`config.mk`:
```
export PLATFORM = ihp-sg13g2
export DESIGN_NAME = motor_pwm_drive
export DESIGN_NICKNAME = d
export VERILOG_FILES = /design/src/rtl/motor_pwm_drive.sv
export SDC_FILE = /design/constraint.sdc
export NUM_CORES = 1
export LEC_CHECK = 0
export CAP_MARGIN = 20
export CORE_UTILIZATION = 55
export CTS_CLUSTER_SIZE = 8
export DETAILED_ROUTE_END_ITERATION = 6
export DONT_BUFFER_PORTS = 1
export GPL_ROUTABILITY_DRIVEN = 0
export PLACE_DENSITY = 0.73
export SETUP_SLACK_MARGIN = 0.2
export SYNTH_ARGS = -nofsm -noshare
export SYNTH_HDL_FRONTEND = slang
export SYNTH_SLANG_ARGS = --single-unit
export TNS_END_PERCENT = 1
```
`constraint.sdc`:
```
create_clock -name clk -period 1.9 [get_ports clk]
set_clock_uncertainty 0.15 [all_clocks]
set_input_delay 0.57 -clock clk [delete_from_list [all_inputs] [get_ports clk]]
set_output_delay 0.57 -clock clk [all_outputs]
set_load 0.02 [all_outputs]
```
`src/rtl/motor_pwm_drive.sv`:
```
// motor_pwm_drive: dead-time H-bridge PWM driver; soft-start ramp built only with MOTOR_RAMP_EN defined
module motor_pwm_drive #(
    parameter int                  PWM_BITS    = 8,
    parameter logic [PWM_BITS-1:0] DUTY_MAX    = 8'd200,
    parameter int                  DEAD_CYCLES = 16,
    parameter logic [PWM_BITS-1:0] RAMP_STEP   = 8'd8,
    parameter int                  RAMP_DIV    = 1024
) (
    input  logic       clk,
    input  logic       reset,
    input  logic       enable,
    input  logic [3:0] motorIn,
    output logic [1:0] left_in,
    output logic [1:0] right_in,
    output logic       settled
);
    typedef enum logic [1:0] {IDLE, DEAD, RUN} state_t;
    localparam int DW = DEAD_CYCLES > 1 ? $clog2(DEAD_CYCLES) : 1;
    localparam int RW = RAMP_DIV > 1 ? $clog2(RAMP_DIV) : 1;

    logic [3:0]          cmd_q;
    logic [PWM_BITS-1:0] pwm_cnt_q, pwm_cnt_d;
    logic                settled_q, settled_d;
    state_t              state_q[2], state_d[2];
    logic [1:0]          act_q[2], act_d[2], tgt_q[2], tgt_d[2], out_q[2], out_d[2];
    logic [DW-1:0]       dead_q[2], dead_d[2];
    logic [PWM_BITS-1:0] duty_q[2], duty_d[2], duty_cmp_q[2], duty_cmp_d[2];
`ifdef MOTOR_RAMP_EN
    logic [RW-1:0]       ramp_q[2], ramp_d[2];
`else
    logic                unused_ramp;
    assign unused_ramp = ^{RAMP_STEP, RAMP_DIV[0]};
`endif

    always_comb begin
        logic [1:0]        code;
        logic [PWM_BITS:0] sum;
        logic              lvl, dir;
        pwm_cnt_d = pwm_cnt_q + 1'b1;
        settled_d = 1'b1;
        for (int c = 0; c < 2; c++) begin
            code = cmd_q[2*c +: 2];
            sum = {1'b0, duty_q[c]} + {1'b0, RAMP_STEP};
            state_d[c] = state_q[c];
            act_d[c] = act_q[c];
            tgt_d[c] = tgt_q[c];
            dead_d[c] = dead_q[c];
            duty_d[c] = duty_q[c];
`ifdef MOTOR_RAMP_EN
            ramp_d[c] = ramp_q[c];
`endif
            if (!enable) begin
                state_d[c] = IDLE;
                act_d[c] = 2'b00;
                tgt_d[c] = 2'b00;
                dead_d[c] = '0;
                duty_d[c] = '0;
`ifdef MOTOR_RAMP_EN
                ramp_d[c] = '0;
`endif
            end else if (state_q[c] == DEAD) begin
                if (code != tgt_q[c]) begin
                    tgt_d[c] = code;
                    dead_d[c] = DW'(DEAD_CYCLES - 1);
                end else if (dead_q[c] == '0) begin
                    act_d[c] = code;
                    state_d[c] = code == 2'b00 ? IDLE : RUN;
`ifdef MOTOR_RAMP_EN
                    duty_d[c] = '0;
                    ramp_d[c] = '0;
`else
                    duty_d[c] = (code == 2'b10 || code == 2'b01) ? DUTY_MAX : '0;
`endif
                end else begin
                    dead_d[c] = dead_q[c] - 1'b1;
                end
            end else if (code != act_q[c]) begin
                state_d[c] = DEAD;
                tgt_d[c] = code;
                dead_d[c] = DW'(DEAD_CYCLES - 1);
`ifdef MOTOR_RAMP_EN
            end else if (state_q[c] == RUN && (act_q[c] == 2'b10 || act_q[c] == 2'b01)) begin
                ramp_d[c] = ramp_q[c] == RW'(RAMP_DIV - 1) ? '0 : ramp_q[c] + 1'b1;
                if (ramp_q[c] == RW'(RAMP_DIV - 1))
                    duty_d[c] = sum > {1'b0, DUTY_MAX} ? DUTY_MAX : sum[PWM_BITS-1:0];
`endif
            end
            dir = act_d[c] == 2'b10 || act_d[c] == 2'b01;
            duty_cmp_d[c] = state_d[c] != RUN ? '0 : pwm_cnt_d == '0 ? duty_d[c] : duty_cmp_q[c];
            lvl = pwm_cnt_d < duty_cmp_d[c];
            out_d[c] = state_d[c] != RUN ? 2'b00 : act_d[c] == 2'b11 ? 2'b11 : act_d[c] & {2{lvl}};
            if (state_d[c] == DEAD || (state_d[c] == RUN && dir && duty_d[c] != DUTY_MAX))
                settled_d = 1'b0;
        end
    end

    always_ff @(posedge clk) begin
        if (reset) begin
            cmd_q <= '0;
            pwm_cnt_q <= '0;
            settled_q <= 1'b1;
            for (int c = 0; c < 2; c++) begin
                state_q[c] <= IDLE;
                act_q[c] <= '0;
                tgt_q[c] <= '0;
                out_q[c] <= '0;
                dead_q[c] <= '0;
                duty_q[c] <= '0;
                duty_cmp_q[c] <= '0;
`ifdef MOTOR_RAMP_EN
                ramp_q[c] <= '0;
`endif
            end
        end else begin
            cmd_q <= motorIn;
            pwm_cnt_q <= pwm_cnt_d;
            settled_q <= settled_d;
            for (int c = 0; c < 2; c++) begin
                state_q[c] <= state_d[c];
                act_q[c] <= act_d[c];
                tgt_q[c] <= tgt_d[c];
                out_q[c] <= out_d[c];
                dead_q[c] <= dead_d[c];
                duty_q[c] <= duty_d[c];
                duty_cmp_q[c] <= duty_cmp_d[c];
`ifdef MOTOR_RAMP_EN
                ramp_q[c] <= ramp_d[c];
`endif
            end
        end
    end

    assign left_in = out_q[1];
    assign right_in = out_q[0];
    assign settled = settled_q;
endmodule

```
==> metrics.yaml, run 1 <==
dp_cells: 506
synth_common_cells: "dfrbpq_1 (69), nor2_1 (53), o21ai_1 (34), a21oi_1 (27), nor2b_1 (23)"
arrival_ps: 1820
metal4_length_um: 627
final_max_slew_viol_count: 0
crit_path_top_delay_cell: "dfrbpq_1"
power_frac_comb: 0.048
dr.pass1.iters: 4
fill_cells: 655
post-route-min-period_ps: 1760
max_stage_delay_ps: 230
drt_iter0_drc: 225
yosysWarningCount: 1
cts_inserted_buffers: 17
synthCells: 439
drc_errors: 0
clk_pin_slew_ps: 30
start_util: 0.577
grt_pass1_vias: 3304
p_clk_frac: 0.329
powerDensity_nw_per_um2: 397
synth_area_per_cell_um2: 16.4
dieArea_um2: 22300
ys_ff_latch: 69
die_h_um: 149
ys_seq_area_frac: 0.470
via_count: 3260
dp_hpwl_mm: 9.11
switching_share: 0.162
seq_power_share: 0.623
violations: "fanout limit"
wl_metal2_mm: 6.40
cp_cell_sequence: "nand4_1, buf_2, buf_1, buf_1, nor2_2, nand4_1, nand3_1, buf_4, a21oi_2, nor4_2, nor3_1, a21oi_1"
tightest_slew_ps: 339
cts_buffer_depth: 2
required_ps: 1960
critPathCaptureType: "register"
whs_ps: 133
syn_area_um2: 7200
path_class: "reg -> reg"
finalCritPeriodShare: 0.925
max_freq_ghz: 0.569
clock-root-buffer: "buf_4"
clkLatencyLatePin_ps: 330
worstHoldPathType: "reg -> reg"
synth_most_common_cell: "dfrbpq_1"
syn_to_final_growth_pct: 13.0
drive_gt1_frac: 0.102
tap_cells: 0
core_area_um2: 12500
yosys.cell_types.count: 37
gr-total-overflow: 0
route.detailed.wl_per_inst_um: 22.1
grt_pass1_wl_mm: 20.2
ant_nets: 0
synth_top_flop_cell: "dfrbpq_1"
drv_fanout: 1
p_leak_nw: 305
cts.htree.levels: 4
fin_setup_tns_ps: 0
ir_drop_mv: 5.15
r2r_slack_ps: 140
final_nets: 557
hold_buffers: 0
antenna_found_initial: 0
die_w_um: 149
wirelength_mm: 12.3
antenna_cells: 0
synth_top_area_frac: 0.470
cts_sinks: 69
critPathMaxFanout: 5
drv_cap: 0
num_io_pins: 12
synth_area_leaders: "dfrbpq_1 (47%), nor2_1 (5.3%), o21ai_1 (4.3%)"
rsz0062_at_grt: "true"
io_buffer_count: 0
relSlewSlack: 0.865
status: "finished, violations left"
grtUsageTotal: 0.0800
vias_per_cell: 5.83
stdcell_count: 559
synth_top_area_cell: "dfrbpq_1"
cts_tree: "done"
hold_viol: 0
num_rows: 29
grt_max_degree: 21
switchingPower_w: 0.000522
internal-power_w: 0.00271
metal3_length_mm: 5.31
setup_viol: 0
worst_setup_path_start_kind: "register"
## metal layers
metal   part of all wire  global-route usage  vias to the layer above
Metal5           0.00041                   0                        -
Metal4             0.051             0.00268                        2
Metal3              0.43               0.121                      100
Metal2              0.52               0.206                     1436
Metal1                 -                   -                     1722
## sequential cells by signal, summed over array words and instances (netlist names)
signal	flops
act_q	4
duty_cmp_q	16
out_q	4
pwm_cnt_q	8
tgt_q	4
dead_q	8
cmd_q	4
duty_q	16
state_q	4
settled	1
## final timing paths
kind / to / cells after the start / start
setup / recovery: out_q[0][3]$_SDFF_PP0_ / 12 / pwm_cnt_q[7]$_SDFF_PP0_
hold / removal: duty_q[0][1]$_SDFF_PP0_ / 1 / duty_q[0][1]$_SDFF_PP0_
setup reg to reg: out_q[0][3]$_SDFF_PP0_ / 12 / pwm_cnt_q[7]$_SDFF_PP0_
hold reg to reg: duty_q[0][1]$_SDFF_PP0_ / 1 / duty_q[0][1]$_SDFF_PP0_
## critical path, delay by kind of cell (launching register included)
kind | cells | cell delay (ps)
AO/OA/AOI/OAI | 2 | 140
flip-flops | 1 | 230
AND/OR/NAND/NOR | 6 | 710
buffers and inverters | 4 | 390
## metrics by stage
stage / util / area, um2 / setup WS [ps] / power, W
2_1_floorplan: - / 7690 / 201 / 0.00218
3_3_place_gp: 0.597 / 7440 / 60.0 / 0.00217
3_5_place_dp: 0.597 / 7440 / 74.7 / 0.00218
4_1_cts: 0.645 / 8040 / 193 / 0.00325
5_1_grt: 0.652 / 8130 / 46.9 / 0.00334
6_report: 0.652 / 8130 / 143 / 0.00323
## cells in the final DEF, fill, tap and decap left out, types with 3 or more instances in the layout
| master | netlist | layout |
|---|---|---|
| and2_1 | 21 | 21 |
| and3_2 | 1 | 3 |
| nand3_1 | 11 | 11 |
| or2_1 | 6 | 6 |
| a21oi_1 | 27 | 26 |
| buf_8 | 8 | 16 |
| nor2_1 | 53 | 52 |
| buf_1 | 12 | 47 |
| xnor2_1 | 11 | 11 |
| xor2_1 | 9 | 9 |
| nor2b_1 | 23 | 23 |
| or4_1 | 3 | 3 |
| nor3_1 | 21 | 21 |
| inv_1 | 19 | 29 |
| nor4_2 | 6 | 8 |
| dfrbpq_1 | 69 | 65 |
| buf_4 | 11 | 3 |
| a22oi_1 | 11 | 11 |
| nor4_1 | 10 | 8 |
| buf_2 | 4 | 11 |
| o21ai_1 | 34 | 34 |
| nand2_1 | 15 | 15 |
| a21oi_2 | 3 | 4 |
| mux2_1 | 10 | 10 |
| dfrbpq_2 | 0 | 4 |
| nand4_1 | 14 | 14 |
| nand2b_1 | 8 | 8 |
| tiehi | 1 | 69 |
## cells by family after synthesis
family	count (synthesis)	share of synthesized area
XOR/XNOR	20	0.0403
multiplexers	12	0.0308
buffers and inverters	55	0.0862
other	1	0.00101
AND/OR/NAND/NOR	202	0.263
AO/OA/AOI/OAI	80	0.109
flip-flops	69	0.470
## what timing repair did
action | CTS | global route
resized for setup | 7 | 7
setup buffers | 16 | 9
endpoints found under the hold margin | 0 | 0
pin swaps | 9 | 9
setup endpoints to repair | 13 | 18
## cell type report
cell class / instances / area, um2 / share of cell area
Inverter: 19 / 105 / 0.0129
Clock inverter: 11 / 59.9 / 0.00736
Timing Repair Buffer: 60 / 470 / 0.0578
Tie cell: 69 / 501 / 0.0616
Clock buffer: 17 / 392 / 0.0482
Sequential cell: 69 / 3390 / 0.416
Multi-Input combinational cell: 314 / 3220 / 0.396
## power by group through the flow
stage / clock [W] / combinational (W) / sequential, W
detailed placement: 0 / 0.000145 / 0.00203
CTS: 0.00109 / 0.000151 / 0.00201
finish: 0.00106 / 0.000156 / 0.00201
global placement: 0 / 0.000141 / 0.00203
global route: 0.00115 / 0.000175 / 0.00201
floorplan: 0 / 0.000152 / 0.00202
Power figures use the tool's default switching activity.
==> run 2: changes to the inputs <==
--- a/config.mk
+++ b/config.mk
@@ -6,6 +6,7 @@
 export NUM_CORES = 1
 export LEC_CHECK = 0
 export CAP_MARGIN = 20
+export CORE_MARGIN = 24
 export CORE_UTILIZATION = 55
 export CTS_CLUSTER_SIZE = 8
 export DETAILED_ROUTE_END_ITERATION = 6
==> run 2 against run 1 <==
Net effect:
- the run still ends with fanout limit unresolved
- core utilization is 0.18 points higher
- first-iteration DRC count increased by 35%
- combinational power rose by 4%
- clock-buffer cell count did not move
- total power up 0.22%
- final cell count is 0.18% lower
- sequential power about the same
- clock power barely moved
- non-clock buffer count down 1
- routed wire length is 0.45% higher
- flip-flop and latch count unchanged
- critical endpoint is now out_q[0][2]$_SDFF_PP0_
- largest cell class unchanged
==> metrics.yaml, run 2 (synthesis gave the netlist of run 1 again) <==
status: "finished, violations left"
violations: "fanout limit"
clk_pin_slew_ps: 30
die_w_um: 162
cpLargestDelayFamily: "simple AND/OR/NAND/NOR gates"
ant_nets: 0
critPathMaxFanout: 4
drv_fanout: 1
cts_sinks: 69
fill_cells: 645
wirelength_mm: 12.4
core_area_um2: 12500
post-route-min-period_ps: 1730
tap_cells: 0
finalCritPeriodShare: 0.912
max_stage_delay_ps: 270
dp_hpwl_mm: 9.14
worst_setup_path_start_kind: "register"
rsz0062_at_grt: "true"
hold_buffers: 0
antenna_cells: 0
syn_to_final_growth_pct: 13.8
tightest_slew_ps: 297
io_buffer_count: 0
hold_viol: 0
start_util: 0.575
die_h_um: 162
r2r_slack_ps: 170
dp_cells: 506
drc_errors: 0
num_io_pins: 12
drv_cap: 0
worstHoldPathType: "reg -> reg"
antenna_found_initial: 0
relSlewSlack: 0.881
cts_tree: "done"
utilization: 0.654
powerDensity_nw_per_um2: 395
path_class: "reg -> reg"
cts_inserted_buffers: 17
required_ps: 1950
vias_per_cell: 6.04
cts_buffer_depth: 2
final_max_slew_viol_count: 0
ir_drop_mv: 4.42
setup_viol: 0
final_cell_mix: "tiehi (69), dfrbpq_1 (62), nor2_1 (52)"
via_count: 3370
p_leak_nw: 307
fin_setup_tns_ps: 0
gr-total-overflow: 0
cts.htree.levels: 4
drive_gt1_frac: 0.116
grt_max_degree: 21
clock-root-buffer: "buf_4"
dieArea_um2: 26400
crit_path_top_delay_cell: "or4_1"
grtUsageTotal: 0.0669
route.detailed.wl_per_inst_um: 22.2
critPathCaptureType: "register"
cp_cell_sequence: "or4_1, nor4_2, buf_1, a21oi_2, nor4_2, a21oi_2, nor4_2, nor3_2, a21oi_2"
final_common_cell: "tiehi"
clkLatencyLatePin_ps: 330
final_nets: 556
max_freq_ghz: 0.577
reg.largest.list: "duty_cmp_q: 16 flops, duty_q: 16 flops"
grt_pass1_vias: 3341
worst-path-buf-inv: 1
stdcell_count: 558
dr.pass1.iters: 4
num_rows: 29
finalPower_w: 0.00324
drt_iter0_drc: 303
grt_pass1_wl_mm: 20.1
whs_ps: 140
arrival_ps: 1790
-- run 2: cell types whose count changed in the layout (fill, tap and decap cells not counted), moves of 2 or more --
cell	before	now
buf_2	11	7
dfrbpq_1	65	62
dfrbpq_2	4	7
a21oi_1	26	24
a21oi_2	4	6
nor3_1	21	19
nor3_2	1	3
-- run 2: per-stage QoR --
stage	instance area (um2)	worst slack, ps
after floorplan	7690	201
after global placement	7440	127
after detailed placement	7440	55.8
after CTS	8070	198
after global routing	8190	41.4
final	8190	168
-- run 2: path summary, 6_finish.rpt --
kind,endpoint,cells past startpoint,startpoint
worst max-delay path,out_q[0][2]$_SDFF_PP0_,9,dead_q[0][6]$_SDFFE_PP0P_
worst min-delay path,duty_q[0][1]$_SDFF_PP0_,1,duty_q[0][1]$_SDFF_PP0_
worst max register to register,out_q[0][2]$_SDFF_PP0_,9,dead_q[0][6]$_SDFFE_PP0P_
worst min register to register,duty_q[0][1]$_SDFF_PP0_,1,duty_q[0][1]$_SDFF_PP0_
-- run 2: cell type report --
cell class | count | area [um2] | area share
Clock buffer | 17 | 392 | 0.0479
Clock inverter | 11 | 59.9 | 0.00731
Inverter | 19 | 105 | 0.0128
Multi-Input combinational cell | 314 | 3260 | 0.398
Sequential cell | 69 | 3390 | 0.414
Tie cell | 69 | 501 | 0.0611
Timing Repair Buffer | 59 | 479 | 0.0585
-- run 2: per-layer routing --
| layer | wire length, um | GRT usage |
|---|---|---|
| Metal4 | 528 | 0 |
| Metal3 | 5200 | 0.104 |
| Metal2 | 6660 | 0.171 |
| Metal5 | 0 | 0 |
-- run 2: where the power goes --
group | internal [W] | switching, W | total [W]
combinational | 0.0000641 | 0.0000986 | 0.000163
sequential | 0.00200 | 0.0000162 | 0.00201
clock | 0.000651 | 0.000410 | 0.00106
total | 0.00271 | 0.000524 | 0.00324
-- run 2: timing repair --
action / 4_1_cts / 5_1_grt
pin swaps: 10 / 12
gates resized for setup: 9 / 16
setup buffers: 17 / 7
setup endpoints to repair: 9 / 18
